File: src/rtl/router_in_port_if.sv
// Link bundle between a node endpoint / switch allocator and a router input port.
// The node and allocator drive put/payload/grant; the port drives the rest.
interface router_in_port_if #(
  parameter int NPORTS = 4
);
  logic              put;
  logic [7:0]        payload;
  logic              free;
  logic [31:0]       out_pkt;
  logic              out_valid;
  logic [NPORTS-1:0] out_req;
  logic              grant;
  logic              err;

  modport master (
    output put, payload, grant,
    input  free, out_pkt, out_valid, out_req, err
  );

  modport slave (
    input  put, payload, grant,
    output free, out_pkt, out_valid, out_req, err
  );
endinterface

File: src/rtl/router_in_port.sv
// Router input port: byte-serial receive, 32-bit packet FIFO, route decode.
// Optional ROUTER_IN_PKT_COUNT_EN adds a 16-bit completed-packet counter.
module router_in_port #(
  parameter int          DEPTH     = 4,
  parameter int          NPORTS    = 4,
  parameter logic [31:0] ROUTE_MAP = 32'h0000_0000
) (
  input logic clk,
  input logic rst_b,
  router_in_port_if.slave link
`ifdef ROUTER_IN_PKT_COUNT_EN
  ,
  output logic [15:0] pkt_count
`endif
);
  localparam int AW = $clog2(DEPTH);
  localparam logic [AW:0] FULL = (AW+1)'(DEPTH);
  localparam logic [AW:0] ONE  = (AW+1)'(1);

  typedef enum logic {IDLE, RECV} state_e;

  state_e        state_q, state_d;
  logic [1:0]    cnt_q, cnt_d;
  logic [23:0]   shift_q, shift_d;
  logic [AW-1:0] wptr_q, wptr_d;
  logic [AW-1:0] rptr_q, rptr_d;
  logic [AW:0]   occ_q, occ_d;
  logic          free_q, free_d;
  logic          err_q, err_d;
  logic          wr, pop;
  logic          proto_err, map_err;
  logic [31:0]   wdata;
  logic [31:0]   head;
  logic [1:0]    port_idx;
  logic [31:0]   mem_q [DEPTH];

  // Receive FSM: assemble four bytes, flag protocol violations.
  always_comb begin
    state_d   = state_q;
    cnt_d     = cnt_q;
    shift_d   = shift_q;
    wr        = 1'b0;
    proto_err = 1'b0;
    wdata     = {shift_q, link.payload};
    unique case (state_q)
      IDLE: begin
        if (link.put) begin
          if (free_q) begin
            shift_d = {16'h0, link.payload};
            cnt_d   = 2'd1;
            state_d = RECV;
          end else begin
            proto_err = 1'b1;
          end
        end
      end
      RECV: begin
        if (!link.put) begin
          proto_err = 1'b1;
          cnt_d     = 2'd0;
          state_d   = IDLE;
        end else begin
          shift_d = {shift_q[15:0], link.payload};
          if (cnt_q == 2'd3) begin
            wr      = 1'b1;
            cnt_d   = 2'd0;
            state_d = IDLE;
          end else begin
            cnt_d = cnt_q + 2'd1;
          end
        end
      end
      default: state_d = IDLE;
    endcase
  end

  // Buffer bookkeeping; free only when idle with a slot left after this edge.
  always_comb begin
    pop    = link.grant && link.out_valid;
    wptr_d = wr  ? wptr_q + 1'b1 : wptr_q;
    rptr_d = pop ? rptr_q + 1'b1 : rptr_q;
    occ_d  = occ_q;
    if (wr && !pop)
      occ_d = occ_q + ONE;
    else if (!wr && pop)
      occ_d = occ_q - ONE;
    free_d = (state_d == IDLE) && (occ_d < FULL);
  end

  // Head packet presentation and output-port request decode.
  always_comb begin
    link.out_valid = (occ_q != '0);
    head           = mem_q[rptr_q];
    link.out_pkt   = link.out_valid ? head : 32'h0;
    port_idx       = ROUTE_MAP[{link.out_pkt[27:24], 1'b0} +: 2];
    map_err        = link.out_valid && (int'(port_idx) >= NPORTS);
    for (int p = 0; p < NPORTS; p++)
      link.out_req[p] = link.out_valid && (int'(port_idx) == p);
    link.free      = free_q;
    link.err       = err_q;
    err_d          = err_q | proto_err | map_err;
  end

  // Control state registers.
  always_ff @(posedge clk or negedge rst_b) begin
    if (!rst_b) begin
      state_q <= IDLE;
      cnt_q   <= 2'd0;
      shift_q <= 24'h0;
      wptr_q  <= '0;
      rptr_q  <= '0;
      occ_q   <= '0;
      free_q  <= 1'b1;
      err_q   <= 1'b0;
    end else begin
      state_q <= state_d;
      cnt_q   <= cnt_d;
      shift_q <= shift_d;
      wptr_q  <= wptr_d;
      rptr_q  <= rptr_d;
      occ_q   <= occ_d;
      free_q  <= free_d;
      err_q   <= err_d;
    end
  end

  // Packet storage; contents are qualified by occupancy so need no reset.
  always_ff @(posedge clk) begin
    if (wr)
      mem_q[wptr_q] <= wdata;
  end

`ifdef ROUTER_IN_PKT_COUNT_EN
  logic [15:0] pkt_count_q;

  // Completed-packet counter, wraps naturally.
  always_ff @(posedge clk or negedge rst_b) begin
    if (!rst_b)
      pkt_count_q <= 16'h0;
    else if (wr)
      pkt_count_q <= pkt_count_q + 16'h1;
  end

  assign pkt_count = pkt_count_q;
`endif

endmodule

File: src/flat_wrapper.sv
// flat-port wrapper written by rule: the top's interface ports become plain ports
module router_in_port_flat 
#(
  parameter int          DEPTH     = 4,
  parameter int          NPORTS    = 4,
  parameter logic [31:0] ROUTE_MAP = 32'h0000_0000
)
  (clk, rst_b, link_put, link_payload, link_grant, link_free, link_out_pkt, link_out_valid, link_out_req, link_err);
  router_in_port_if #(.NPORTS(NPORTS)) link_i ();
  input logic clk;
  input logic rst_b;
  input wire logic [$bits(link_i.put)-1:0] link_put;
  input wire logic [$bits(link_i.payload)-1:0] link_payload;
  input wire logic [$bits(link_i.grant)-1:0] link_grant;
  output wire logic [$bits(link_i.free)-1:0] link_free;
  output wire logic [$bits(link_i.out_pkt)-1:0] link_out_pkt;
  output wire logic [$bits(link_i.out_valid)-1:0] link_out_valid;
  output wire logic [$bits(link_i.out_req)-1:0] link_out_req;
  output wire logic [$bits(link_i.err)-1:0] link_err;
  assign link_i.put = link_put;
  assign link_i.payload = link_payload;
  assign link_i.grant = link_grant;
  assign link_free = link_i.free;
  assign link_out_pkt = link_i.out_pkt;
  assign link_out_valid = link_i.out_valid;
  assign link_out_req = link_i.out_req;
  assign link_err = link_i.err;
  router_in_port #(.DEPTH(DEPTH), .NPORTS(NPORTS), .ROUTE_MAP(ROUTE_MAP)) u_core (.clk(clk), .rst_b(rst_b), .link(link_i));
endmodule
File: config.mk
export PLATFORM = asap7
export DESIGN_NAME = router_in_port_flat
export DESIGN_NICKNAME = d
export VERILOG_FILES = /design/src/rtl/router_in_port_if.sv /design/src/rtl/router_in_port.sv /design/src/flat_wrapper.sv
export SDC_FILE = /design/constraint.sdc
export NUM_CORES = 1
export LEC_CHECK = 0
export BUFFER_PORTS_ARGS = -buffer_cell BUFx2_ASAP7_75t_R
export CAP_MARGIN = 20
export CORE_UTILIZATION = 55
export CORNER = TC
export CTS_BUF_LIST = BUFx4_ASAP7_75t_R BUFx8_ASAP7_75t_R
export CTS_CLUSTER_DIAMETER = 50
export DETAILED_ROUTE_END_ITERATION = 6
export PLACE_DENSITY_LB_ADDON = 0.2
export SLEW_MARGIN = 25
export SYNTH_ARGS = -nofsm -noshare
export SYNTH_HDL_FRONTEND = slang
export SYNTH_SLANG_ARGS = --single-unit
File: constraint.sdc
# times in ps, capacitances in fF
create_clock -name clk -period 250 [get_ports clk]
set_input_delay 37.5 -clock clk [delete_from_list [all_inputs] [get_ports clk]]
set_output_delay 37.5 -clock clk [all_outputs]
set_load 2 [all_outputs]
File: asap7_excerpts/config.mk
# Some lines of asap7/config.mk
# The design's config.mk overrides what is set with ?=.
export DONT_USE_CELLS          = *x1p*_ASAP7* *xp*_ASAP7*
export DONT_USE_CELLS          += SDF* ICG*
export MIN_ROUTING_LAYER       ?= M2
export MIN_CLK_ROUTING_LAYER   ?= M4
export MAX_ROUTING_LAYER       ?= M7
File: asap7_excerpts/tech.lef
# Some lines of asap7/lef/asap7_tech_1x_201209.lef
LAYER M2
  TYPE ROUTING ;
  DIRECTION HORIZONTAL ;
  WIDTH 0.018 ;
  PITCH 0.045 0.036 ;
END M2
LAYER M3
  TYPE ROUTING ;
  DIRECTION VERTICAL ;
  PITCH 0.036 ;
  WIDTH 0.018 ;
END M3
LAYER M4
  TYPE ROUTING ;
  DIRECTION HORIZONTAL ;
  PITCH 0.048 ;
  WIDTH 0.024 ;
END M4
LAYER M5
  TYPE ROUTING ;
  DIRECTION VERTICAL ;
  PITCH 0.048 ;
  WIDTH 0.024 ;
END M5
LAYER M6
  TYPE ROUTING ;
  DIRECTION HORIZONTAL ;
  PITCH 0.064 ;
  WIDTH 0.032 ;
END M6
LAYER M7
  TYPE ROUTING ;
  DIRECTION VERTICAL ;
  PITCH 0.064 ;
  WIDTH 0.032 ;
  TYPE ROUTING ;
  DIRECTION VERTICAL ;
END M7
# Some lines of asap7/lef/asap7sc7p5t_28_R_1x_220121a.lef
SITE asap7sc7p5t
  CLASS CORE ;
  SIZE 0.054 BY 0.270 ;
END asap7sc7p5t
File: asap7_excerpts/setRC.tcl
# Some lines of asap7/setRC.tcl
# Resistance in kohm and capacitance in fF, per um of wire. Final timing uses extracted values instead.
set_layer_rc -layer M2 -resistance 4.62311E-02 -capacitance 1.84542E-01
set_layer_rc -layer M3 -resistance 3.63251E-02 -capacitance 1.53955E-01
set_layer_rc -layer M4 -resistance 2.03083E-02 -capacitance 1.89434E-01
set_layer_rc -layer M5 -resistance 1.93005E-02 -capacitance 1.71593E-01
set_layer_rc -layer M6 -resistance 1.18619E-02 -capacitance 1.76146E-01
set_layer_rc -layer M7 -resistance 1.25311E-02 -capacitance 1.47030E-01
set_wire_rc -signal -resistance 3.23151E-02 -capacitance 1.73323E-01
set_wire_rc -clock -resistance 5.13971E-02 -capacitance 1.44549E-01
File: asap7_excerpts/cells.lib
/* Parts of the Liberty data used for synthesis and timing (excerpt, values as in the source). It
   holds, for a selection of cell families, the type with the most total area after synthesis (run
   1). Some cells of the worst setup path after layout (run 1) are included. Delay tables are given
   for some arcs of that path, cut to the rows and columns near its slews and loads. Of an arc's
   conditions, only those that set its delay on the path are kept. The other tables are samples, cut
   to their first index points. All files have the units and conditions of the first. Everything
   else is left out. */
/* asap7/lib/NLDM/asap7sc7p5t_AO_RVT_TT_nldm_211120.lib.gz */
library (asap7sc7p5t_AO_RVT_TT_nldm_211120) {
  delay_model : table_lookup;
  capacitive_load_unit (1,ff);
  leakage_power_unit : "1pW";
  time_unit : "1ps";
  voltage_unit : "1V";
  nom_temperature : 25;
  nom_voltage : 0.7;
  operating_conditions (PVT_0P7V_25C) {
    process : 1;
    temperature : 25;
    voltage : 0.7;
  }
  cell (AOI21x1_ASAP7_75t_R) {
    area : 0.11664;
    leakage_power () {
      value : 126.959;
    }
    pin (Y) {
      direction : output;
      function : "(!A1 * !B) + (!A2 * !B)";
    }
    pin (A1) {
      direction : input;
      capacitance : 1.11252;
    }
    pin (A2) {
      direction : input;
      capacitance : 0.963289;
    }
    pin (B) {
      direction : input;
      capacitance : 1.13437;
    }
  }
}
/* asap7/lib/NLDM/asap7sc7p5t_INVBUF_RVT_TT_nldm_220122.lib.gz */
library (asap7sc7p5t_INVBUF_RVT_TT_nldm_211120) {
  lu_table_template (delay_template_7x7_x1) {
    variable_1 : input_net_transition;
    variable_2 : total_output_net_capacitance;
  }
  cell (BUFx2_ASAP7_75t_R) {
    area : 0.0729;
    leakage_power () {
      value : 136.426;
    }
    pin (Y) {
      direction : output;
      function : "A";
      timing () {
        related_pin : "A";
        timing_sense : positive_unate;
        timing_type : combinational;
        cell_fall (delay_template_7x7_x1) {
          index_1 ("5, 10, 20, 40");
          index_2 ("1.44, 2.88, 5.76");
          values ( \
            "18.469, 21.5177, 26.7805", \
            "20.1543, 23.2247, 28.4881", \
            "23.8343, 26.8191, 32.0155", \
            "30.2713, 33.4216, 38.7057" \
          );
        }
      }
    }
    pin (A) {
      direction : input;
      capacitance : 0.534279;
    }
  }
  cell (BUFx6f_ASAP7_75t_R) {
    area : 0.1458;
    pin (Y) {
      direction : output;
      function : "A";
      timing () {
        related_pin : "A";
        timing_sense : positive_unate;
        timing_type : combinational;
        cell_rise (delay_template_7x7_x1) {
          index_1 ("20, 40");
          index_2 ("5.76, 11.52, 23.04");
          values ( \
            "22.1322, 26.3731, 34.3126", \
            "27.1907, 31.4782, 39.4574" \
          );
        }
      }
    }
    pin (A) {
      direction : input;
      capacitance : 1.20287;
    }
  }
}
/* asap7/lib/NLDM/asap7sc7p5t_OA_RVT_TT_nldm_211120.lib.gz */
library (asap7sc7p5t_OA_RVT_TT_nldm_211120) {
  lu_table_template (delay_template_7x7_x1) {
    variable_1 : input_net_transition;
    variable_2 : total_output_net_capacitance;
  }
  power_lut_template (power_template_7x7_x1) {
    variable_1 : input_transition_time;
    variable_2 : total_output_net_capacitance;
  }
  cell (OA211x2_ASAP7_75t_R) {
    area : 0.11664;
    pin (Y) {
      direction : output;
      function : "(A1 * B * C) + (A2 * B * C)";
      timing () {
        related_pin : "B";
        timing_sense : positive_unate;
        timing_type : combinational;
        when : "(A1 * A2 * C)";
        cell_fall (delay_template_7x7_x1) {
          index_1 ("10, 20");
          index_2 ("1.44, 2.88");
          values ( \
            "36.8354, 40.8781", \
            "40.1358, 44.159" \
          );
        }
      }
    }
    pin (A1) {
      direction : input;
      capacitance : 0.488092;
    }
    pin (A2) {
      direction : input;
      capacitance : 0.516908;
    }
    pin (B) {
      direction : input;
      capacitance : 0.393812;
    }
    pin (C) {
      direction : input;
      capacitance : 0.404454;
    }
  }
  cell (OA21x2_ASAP7_75t_R) {
    area : 0.10206;
    leakage_power () {
      value : 177.822;
    }
    pin (Y) {
      direction : output;
      function : "(A1 * B) + (A2 * B)";
      timing () {
        related_pin : "A2";
        timing_sense : positive_unate;
        timing_type : combinational;
        cell_fall (delay_template_7x7_x1) {
          index_1 ("10, 20, 40");
          index_2 ("1.44, 2.88");
          values ( \
            "25.1128, 28.5773", \
            "28.2634, 31.7266", \
            "34.282, 37.7652" \
          );
        }
      }
      internal_power () {
        related_pin : "B";
        when : "(!A1 * A2)";
        rise_power (power_template_7x7_x1) {
          index_1 ("5, 10, 20");
          index_2 ("1.44, 2.88, 5.76");
          values ( \
            "0.171632, 0.179926, 0.188341", \
            "0.167973, 0.176017, 0.184647", \
            "0.163838, 0.167562, 0.176935" \
          );
        }
      }
    }
    pin (A1) {
      direction : input;
      capacitance : 0.554684;
    }
    pin (A2) {
      direction : input;
      capacitance : 0.584891;
    }
    pin (B) {
      direction : input;
      capacitance : 0.572654;
    }
  }
}
/* asap7/lib/NLDM/asap7sc7p5t_SEQ_RVT_TT_nldm_220123.lib */
library (asap7sc7p5t_SEQ_RVT_TT_nldm_220123) {
  lu_table_template (delay_template_7x7) {
    variable_1 : input_net_transition;
    variable_2 : total_output_net_capacitance;
  }
  power_lut_template (passive_power_template_7x1) {
    variable_1 : input_transition_time;
  }
  cell (DFFASRHQNx1_ASAP7_75t_R) {
    area : 0.37908;
    pin (QN) {
      direction : output;
      function : "IQN";
      timing () {
        related_pin : "CLK";
        timing_sense : non_unate;
        timing_type : rising_edge;
        cell_rise (delay_template_7x7) {
          index_1 ("10, 20");
          index_2 ("1.44, 2.88");
          values ( \
            "58.1956, 66.7304", \
            "61.5683, 70.0939" \
          );
        }
      }
    }
    pin (CLK) {
      direction : input;
      capacitance : 0.462899;
    }
    pin (D) {
      direction : input;
      capacitance : 0.561679;
    }
    pin (RESETN) {
      direction : input;
      capacitance : 0.73979;
    }
    pin (SETN) {
      direction : input;
      capacitance : 1.07945;
    }
    ff (IQN,IQNN) {
      clear : "!SETN";
      clocked_on : "CLK";
      next_state : "!D";
      preset : "!RESETN";
    }
  }
  cell (DFFHQNx1_ASAP7_75t_R) {
    area : 0.2916;
    leakage_power () {
      value : 229.737;
    }
    pin (QN) {
      direction : output;
      function : "IQN";
    }
    pin (CLK) {
      direction : input;
      capacitance : 0.474736;
      internal_power () {
        when : "(!D * !QN)";
        fall_power (passive_power_template_7x1) {
          index_1 ("5, 10, 20");
          values ( \
            "0.573837, 0.570405, 0.564506" \
          );
        }
      }
    }
    pin (D) {
      direction : input;
      capacitance : 0.558822;
    }
    ff (IQN,IQNN) {
      clocked_on : "CLK";
      next_state : "!D";
    }
  }
}
/* asap7/lib/NLDM/asap7sc7p5t_SIMPLE_RVT_TT_nldm_211120.lib.gz */
library (asap7sc7p5t_SIMPLE_RVT_TT_nldm_211120) {
  lu_table_template (delay_template_7x7_x1) {
    variable_1 : input_net_transition;
    variable_2 : total_output_net_capacitance;
  }
  cell (NAND2x1_ASAP7_75t_R) {
    area : 0.08748;
    leakage_power () {
      value : 91.2355;
    }
    pin (Y) {
      direction : output;
      function : "(!A) + (!B)";
      timing () {
        related_pin : "B";
        timing_sense : negative_unate;
        timing_type : combinational;
        cell_fall (delay_template_7x7_x1) {
          index_1 ("10, 20, 40");
          index_2 ("0.72, 1.44, 2.88");
          values ( \
            "8.14373, 10.2745, 14.4145", \
            "10.2158, 13.1088, 17.7457", \
            "12.9037, 16.8992, 23.1671" \
          );
        }
      }
    }
    pin (A) {
      direction : input;
      capacitance : 0.990183;
    }
    pin (B) {
      direction : input;
      capacitance : 0.990331;
    }
  }
}
# == Yosys cells after proc, flatten, opt, wreduce, memory -nomap -nowiden ==
# Memories as Yosys holds them, arrays and structs flattened.
# Index checks and enable logic that the tools add are counted.
# word_totals
ff_bits,36
output_inout_bits,39
ramBits,128
n_memories,1
wordCells,66
# memory_table
memory,depth,width,rd,rd_ports_with_merged_regs,write_ports,line_no,rtl
u_core.mem_q,4,32,1,0,1,router_in_port.sv:35,logic [31:0] mem_q [DEPTH];
# classes
n_reduce_logical,14
add_sub_neg,5
n_lt_le_gt_ge,1
n_bitwise,3
muxes,26
eq_ne,7
shifts,1
# op_table
cell,count
$mux W24,3
$pmux W24 S2,1
$mux W32,1
$shiftx A32 B6 Y2 const A,1
$mux W1,12
$logic_and A1 B1 Y1,8
$mux W2,4
$add A2 B1 Y2 const B,3
$eq A2 B2 Y1 const B,3
$mux W3,2
$ne A2 B2 Y1 const B,2
$pmux W1 S2,2
$pmux W2 S2,1
$add A3 B1 Y3 const B,1
$lt A3 B3 Y1 const B,1
$reduce_and A3 Y1,1
$reduce_bool A3 Y1,1
$sub A3 B1 Y3 const B,1
$eq A2 B1 Y1 const B,1
$logic_not A1 Y1,2
$logic_not A2 Y1,1
$ne A2 B1 Y1 const B,1
$not A1 Y1,2
$reduce_and A2 Y1,1
$or A1 B1 Y1,1

# == Depth between registers and ports, before layout ==
# Gate-level depths: netlist (run 1).
# logic_depth
ltp_word,10
depth_mapped,7
ltp_nobuf,4

# == Worst setup path after synthesis (run 1) ==
# No wires, ideal clock.
# synth_timing
kind,register to register
start,register u_core.cnt_q[0]
end,memory u_core.mem_q[0][2]
path_stages_with_launch,6
setup_ps,17.5
arrival_time_ps,230.9
slack_ps,1.6
synth_period_minus_slack_ps,248.4
cell_sequence,DFFASRHQNx1 -> INVx1 -> AND4x2 -> BUFx3 -> AND3x1 -> AO21x2
# synth_via
elab_chain_len,6
# synth_rtl
item,line_no,rtl
from (decl),router_in_port.sv:23,"logic [1:0] cnt_q, cnt_d;"
from (signal assigned),router_in_port.sv:117,cnt_q <= cnt_d;
$eq A2 B2 Y1,router_in_port.sv:64,if (cnt_q == 2'd3) begin
$mux W1,router_in_port.sv:64,
$mux W1,router_in_port.sv:58,if (!link.put) begin
$mux W1,router_in_port.sv:45,unique case (state_q)
$mux W1,router_in_port.sv:129,if (wr)
$mux W1 (implied by the code),router_in_port.sv:130,mem_q[wptr_q] <= wdata;
to (decl),router_in_port.sv:35,
# Every way passes these cells.

# == Worst setup path after layout (run 1) ==
# layout_timing
start,register u_core.rptr_q[0]
end,output port link_out_pkt[31]
# layout_via
elab_chain_len,2
# layout_rtl
item,line_no,rtl
from (decl),router_in_port.sv:26,"logic [AW-1:0] rptr_q, rptr_d;"
from (signal assigned),router_in_port.sv:120,rptr_q <= rptr_d;
$mem_v2 Z4 W32,--,
$mux W32,router_in_port.sv:94,link.out_pkt = link.out_valid ? head : 32'h0;
to (decl),flat_wrapper.sv:16,output wire logic [$bits(link_i.out_pkt)-1:0] link_out_pkt;
# Every way passes these cells.

# == The excerpt's cells in the synthesized netlist (run 1) ==
# synth_cells_by_type
lib_cell,count,area_um2
DFFHQNx1,128,37.325
DFFASRHQNx1,36,13.647
OA21x2,93,9.492
AOI21x1,72,8.398
NAND2x1,93,8.136
OA211x2,65,7.582
BUFx2,63,4.593
BUFx6f,4,0.583
types not in the excerpt (27),279,22.876
total,833,112.630

# == Worst setup path after layout (run 1), arc by arc ==
# Loads are pin plus wire capacitance. Wire resistance can move a delay away from a plain table lookup.
# layout_path_start
kind,register to output
launch_clk_at_ps,78.1
# layout_path_arcs
lib_cell,arc,edge_in_out,input_wire_delay_ps,input_slew_ps,output_load_fF,arc_delay_ps,out_arrival_ps
DFFASRHQNx1,CLK->QN,rise->rise,0.0,17.4,1.88,63.2,141.3
BUFx6f,A->Y,rise->rise,0.1,30.6,12.95,29.4,170.8
BUFx6f,A->Y,rise->rise,0.8,24.8,15.41,28.0,199.6
NAND2x1,B->Y,rise->fall,2.8,30.9,0.78,11.9,214.4
OA211x2,B->Y,fall->fall,0.1,13.4,0.87,36.4,250.8
OA21x2,A2->Y,fall->fall,0.1,13.4,1.10,25.3,276.2
BUFx2,A->Y,fall->fall,0.2,10.1,2.26,21.8,298.2
# layout_capture
arrival_time_ps,298.4
t_required_ps,212.5
slack_ps,-85.9

==> results of run 1 <==
## area by class of cell
class                      count  area share
tie                           39     0.01324
sequential                   164      0.3955
multi-input combinational    499      0.3991
clock buffer                  19     0.02523
inverter                      84     0.02873
timing repair buffer         129      0.1066
clock inverter                13    0.008145
tap                          104     0.02353
## worst min-delay path by stage
| stage | start | endpoint | slack [ps] | cells past startpoint |
|---|---|---|---|---|
| after CTS | link_payload[4] | u_core.shift_q[4] | 0.2 | 3 |
| final | link_payload[1] | u_core.shift_q[1] | 4 | 3 |
| after global placement | rst_b | u_core.shift_q[17] | 49 | 1 |
| after floorplan | rst_b | u_core.link.free | 11 | 0 |
| after global routing | link_payload[1] | u_core.shift_q[1] | 0.01 | 3 |
| after detailed placement | rst_b | u_core.shift_q[17] | 50 | 1 |
## cells in the final DEF, fill, tap and decap left out, types with 3 or more instances in the layout
master / netlist / routed
AND2x2: 34 / 33
AND3x1: 36 / 34
AO21x1: 27 / 27
AO21x2: 6 / 6
AOI21x1: 72 / 72
BUFx12f: 0 / 6
BUFx2: 63 / 47
BUFx3: 17 / 39
BUFx4f: 0 / 3
BUFx6f: 4 / 32
BUFx8: 0 / 18
DFFASRHQNx1: 36 / 36
DFFHQNx1: 128 / 128
INVx1: 82 / 82
INVx2: 2 / 3
INVx3: 0 / 8
NAND2x1: 93 / 93
NOR2x1: 21 / 21
OA211x2: 65 / 65
OA21x2: 93 / 93
OAI22x1: 16 / 16
OR3x1: 12 / 11
OR4x1: 3 / 3
TIEHIx1: 1 / 36
TIELOx1: 1 / 3
XNOR2x2: 4 / 4
## power groups by stage
| stage | sequential (mW) | combinational [mW] | clock, mW |
|---|---|---|---|
| 2_1_floorplan | 1.36 | 1.14 | 0 |
| 3_3_place_gp | 1.40 | 1.37 | 0 |
| 3_5_place_dp | 1.41 | 1.39 | 0 |
| 4_1_cts | 1.38 | 1.47 | 0.568 |
| 5_1_grt | 1.39 | 1.61 | 0.591 |
| 6_report | 1.38 | 1.55 | 0.567 |
## cells by family (layout without fill, tap and decap cells)
logic type,count (synthesis),after routing,synth area share
buffers and inverters,168,245,0.09204
DFF,164,164,0.4526
AOI/OAI and AO/OA,282,282,0.2766
other,2,39,0.0007767
and+or+nand+nor,212,212,0.1709
xor gates and xnor gates,5,5,0.007120
## state kept, by name, summed over array words and instances, names as in the netlist
register          cells
u_core.link.free      1
u_core.cnt_q          2
u_core.shift_q       24
u_core.state_q        1
u_core.mem_q        128
u_core.occ_q          3
u_core.link.err       1
u_core.wptr_q         2
u_core.rptr_q         2
## critical path: stages, from the launching register on
cell and delay (ps):
DFFASRHQNx1 63, BUFx6f 29, BUFx6f 28, NAND2x1 12
OA211x2 36, OA21x2 25, BUFx2 22
## routing by layer
metal  up-vias  track usage  wire length (um)
M7           -            0                 0
M6           0            0                 0
M5           0      0.02292                47
M4          49      0.02801               236
M3         474       0.2279              1188
M2        4245       0.2453               849
M1        2942            -                 -
## per-stage QoR
step                      instances  power (mW)
after floorplan                 870       2.496
after global placement          989       2.769
after detailed placement        989       2.795
after CTS                      1039       3.414
after global routing           1051       3.597
final                          1051       3.494
## what timing repair did
action	4_1_cts	5_1_grt
hold endpoints to repair	37	9
setup buffers	4	7
cloned	3	0
pin swaps	1	4
gates resized for setup	18	36
hold buffers	11	5
endpoints found under the setup margin	49	84
==> run summary, run 1 <==
period utilization = 1.344
most frequent cell after synthesis = DFFHQNx1
Setup crit start kind = register
asr flop ratio synth = 0.2195
max cap viols = 0
Setup violations, final = 34
CTS root buf = BUFx4
largest area contributor in the netlist = DFFHQNx1
GRT Util Overall = 0.1080
Clock Skews = 4.777 ps
first-pass GRT wire length = 3630 um
DRT Wirelength = 2322 um
hpwl dp = 1529 um
Initial Util = 0.5627
I/O pin total = 51
die area = 266.0 um2
Clock power frac = 0.162
Syn. warnings = 1
synthesized cell area = 112.6 um2
sequential share of the synthesized area = 0.4526
Skew-Pair Late Insertion Delay = 79 ps
Comb pwr share = 0.443
Worst Max-Slew Pin Slew = 83.96 ps
post-route cell area = 128.9 um2
sequential cell area = 50.97 um2
core area = 200.2 um2
status = finished with violations
DRC Markers = 0
Worst setup startpoint = u_core.rptr_q[0]
NetSw = 1.171 mW
vias in the first global route = 7086
width of the die = 16.31 um
gp weighted congestion = 0.5590
Fill cells = 1020
failing checks = negative setup slack
Post-synth top cells = 128 x DFFHQNx1, 93 x NAND2x1, 93 x OA21x2
Ant. Diodes = 0
fin nets = 946
Row Count = 52
Cells after Synth = 833
Synth Register Bits = 164
reg-to-reg critical path startpoint = u_core.occ_q[1]
Tmin final = 335.9 ps
Max Slew Vio Count = 0
ys flop type = DFFHQNx1
Via Count = 7710
Worst Path Arrival = 298 ps
layout cell share with drive strength beyond 1 = 0.3992
Reg2Reg Setup Slack = 2 ps
I/O Buffers = 47
worst hold path class = primary input to register
fmax = 2977 MHz
setup TNS = -2660 ps
reg2reg end = u_core.link.free
Switching Fraction = 0.3351
GRT Residual Overflow = 0
clock buffer depth = 2
multi-input logic area = 51.44 um2
top cell type's share of synthesized area = 0.3314
Clock transition at path regs = 18 ps
slew margin rel. = 0.7376
CP Capture Type = primary output
drt first pass iters = 4
pre-CTS setup slack = -3.219 ps
CTS Sinks = 164
synthesized area per cell = 0.1352 um2
CTS H-tree lvls = 4
vias per cell = 7.336
RSZ-0062 raised after global routing = true
Area Overhead vs Synth = 14.43%
Inserted Clock Buffers = 17
die height = 16.31 um
crit path kind = register to primary output
Final Hold Fails = 0
Post-DP Area = 120.1 um2
Post-Route Utilization = 0.6439
initial DRC count = 216
ANT nets after route = 0
final worst slack = -85.90 ps
Unique masters post-synth = 35
reg2reg path depth = 6
highest net fanout along the worst path = 17
CP Capture Point = link_out_pkt[31]
Pint = 2.323 mW
Hold Worst Slack = 4.204 ps
leak pwr = 118.2 nW
Worst VDD drop = 0.007687 V
largest net degree at the start of global routing = 33
drt wl/cell = 2.209 um
CTS tree = built
Worst Path Required = 213 ps
power per cell area = 27110 nW/um2
Seq pwr share = 0.395
Synth area leaders = DFFHQNx1 33%, DFFASRHQNx1 12%, OA21x2 8.4%
No activity file was read; power rests on OpenSTA's default activity.
==> run 2, diff against run 1 <==
==> constraint.sdc (replaced) <==
# times in ps, capacitances in fF
create_clock -name clk -period 250 [get_ports clk]
set_input_delay 25 -clock clk [delete_from_list [all_inputs] [get_ports clk]]
set_output_delay 25 -clock clk [all_outputs]
set_load 2 [all_outputs]
==> run summary, run 2 (synthesis results as in run 1) <==
Row Count = 52 (unchanged)
Worst Max-Slew Pin Slew = 127.9 ps (was 83.96 ps)
Ant. Diodes = 0 (unchanged)
slew margin rel. = 0.6002 (was 0.7376)
Area Overhead vs Synth = 13.20% (was 14.43%)
Setup violations, final = 35 (was 34)
CTS root buf = BUFx4 (unchanged)
drt first pass iters = 4 (unchanged)
Final Hold Fails = 0 (unchanged)
Setup crit start kind = register (unchanged)
Power Total = 3.386 mW (was 3.494 mW)
crit path kind = register to primary output (unchanged)
fin nets = 948 (was 946)
CP Capture Type = primary output (unchanged)
Tmin final = 327.0 ps (was 335.9 ps)
drt wl/cell = 2.144 um (was 2.209 um)
fmax = 3058 MHz (was 2977 MHz)
vias per cell = 7.292 (was 7.336)
Reg with most FFs = u_core.mem_q (unchanged)
Post-Route Utilization = 0.6370 (was 0.6439)
min-delay src = link_payload[2] (was link_payload[1])
reg2reg end = u_core.mem_q[3][7] (was u_core.link.free)
most frequent cells in the layout = 128 x DFFHQNx1, 93 x NAND2x1, 93 x OA21x2, 81 x INVx1, 72 x AOI21x1 (was 128 x DFFHQNx1, 93 x NAND2x1, 93 x OA21x2, 82 x INVx1, 72 x AOI21x1)
Inserted Clock Buffers = 17 (unchanged)
wl on M2 = 844 um (was 849 um)
M3 wire length = 1165 um (was 1188 um)
hpwl dp = 1477 um (was 1529 um)
Initial Util = 0.5627 (unchanged)
Skew-Pair Late Insertion Delay = 78 ps (was 79 ps)
clock buffer depth = 2 (unchanged)
Clock Skews = 5.288 ps (was 4.777 ps)
reg-to-reg critical path startpoint = u_core.cnt_q[0] (was u_core.occ_q[1])
Worst Path Arrival = 302 ps (was 298 ps)
highest net fanout along the worst path = 19 (was 17)
max FFs per register = 128 (unchanged)
gp weighted congestion = 0.5574 (was 0.5590)
Max Slew Vio Count = 0 (unchanged)
initial DRC count = 143 (was 216)
I/O pin total = 51 (unchanged)
RSZ-0062 raised after global routing = true (unchanged)
Worst VDD drop = 0.007146 V (was 0.007687 V)
Via Count = 7679 (was 7710)
Worst Hold Depth = 4 (was 3)
failing checks = negative setup slack (unchanged)
commonest non-fill, non-tap cell in the layout = DFFHQNx1 (unchanged)
Clock transition at path regs = 19 ps (was 18 ps)
final worst slack = -77.00 ps (was -85.90 ps)
period utilization = 1.308 (was 1.344)
CTS tree = built (unchanged)
width of the die = 16.31 um (unchanged)
status = finished with violations (unchanged)
GRT Util Overall = 0.1057 (was 0.1080)
core area = 200.2 um2 (unchanged)
Reg2Reg Setup Slack = -0.01 ps (was 2 ps)
Largest regs = u_core.mem_q: 128 flops, u_core.shift_q: 24 flops, u_core.occ_q: 3 flops (unchanged)
CTS H-tree lvls = 4 (unchanged)
layout cell share with drive strength beyond 1 = 0.4004 (was 0.3992)
power per cell area = 26560 nW/um2 (was 27110 nW/um2)
DRC Markers = 0 (unchanged)
vias in the first global route = 7199 (was 7086)
M4 WL = 214 um (was 236 um)
leak pwr = 114.3 nW (was 118.2 nW)
I/O Buffers = 47 (unchanged)
DRT Wirelength = 2258 um (was 2322 um)
# placed instances = 986 (was 989)
first-pass GRT wire length = 3620 um (was 3630 um)
reg2reg path depth = 5 (was 6)
ANT nets after route = 0 (unchanged)
max cap viols = 0 (unchanged)
die height = 16.31 um (unchanged)
Worst Path Required = 225 ps (was 213 ps)
worst hold path class = primary input to register (unchanged)
largest net degree at the start of global routing = 33 (unchanged)
CTS Sinks = 164 (unchanged)
GRT Residual Overflow = 0 (unchanged)
die area = 266.0 um2 (unchanged)
hold worst-path end = u_core.mem_q[0][2] (was u_core.shift_q[1])
fin cells = 1053 (was 1051)
run 2: how the worst max path moves through the flow:
| stage | startpoint | end | slack, ps | cells after the start |
|---|---|---|---|---|
| after global routing | u_core.rptr_q[0] | link_out_pkt[0] | -89 | 6 |
| final | u_core.rptr_q[0] | link_out_pkt[4] | -77 | 6 |
| after detailed placement | u_core.state_q | u_core.mem_q[3][5] | -2 | 5 |
| after floorplan | u_core.cnt_q[0] | u_core.mem_q[0][2] | 2 | 5 |
| after global placement | u_core.state_q | u_core.mem_q[3][6] | 1 | 5 |
| after CTS | u_core.rptr_q[0] | link_out_pkt[4] | -79 | 6 |
run 2: repair_timing:
| action | 4_1_cts | 5_1_grt |
|---|---|---|
| resized for setup | 19 | 9 |
| setup endpoints to repair | 42 | 69 |
| pin swaps | 1 | 8 |
| endpoints found under the hold margin | 68 | 3 |
| setup buffers | 4 | 4 |
| hold buffers | 24 | 3 |
run 2: per-stage QoR:
stage	worst slack (ps)	area (um2)	TNS [ps]	hold slack [ps]
2_1_floorplan	1.558	114.2	0	-1.668
3_3_place_gp	1.103	119.4	0	53.19
3_5_place_dp	-1.922	119.4	-1.922	53.44
4_1_cts	-79.04	126.5	-2429	0.06402
5_1_grt	-88.98	127.5	-2741	0.07478
6_report	-77.00	127.5	-2334	4.347
run 2: power breakdown:
group          total, mW  switching [mW]  internal (mW)  leakage, nW
clock              0.565           0.294          0.270         5.51
sequential          1.38           0.184           1.19         34.0
combinational       1.45           0.662          0.785         74.8
run 2: critical path: stages (launching register included):
cell	delay, ps
DFFASRHQNx1	64
BUFx6f	30
BUFx6f	30
NAND2x1	11
OA211x2	35
OA21x2	25
BUFx2	22
run 2: area by class of cell:
cell class,count,area [um2]
fill,1050,72.65
multi-input combinational,499,51.39
sequential,164,50.97
timing repair buffer,131,12.22
inverter,84,3.718
clock buffer,20,3.281
tap,104,3.033
tie,39,1.706
clock inverter,12,1.181
run 2: per-layer routing:
layer,vias up,GRT usage,part of all wire
M2,4250,0.2454,0.37
M7,-,0,0
M6,0,0,0
M4,50,0.02431,0.095
M3,432,0.2246,0.52
M5,0,0.01785,0.015
M1,2947,-,-
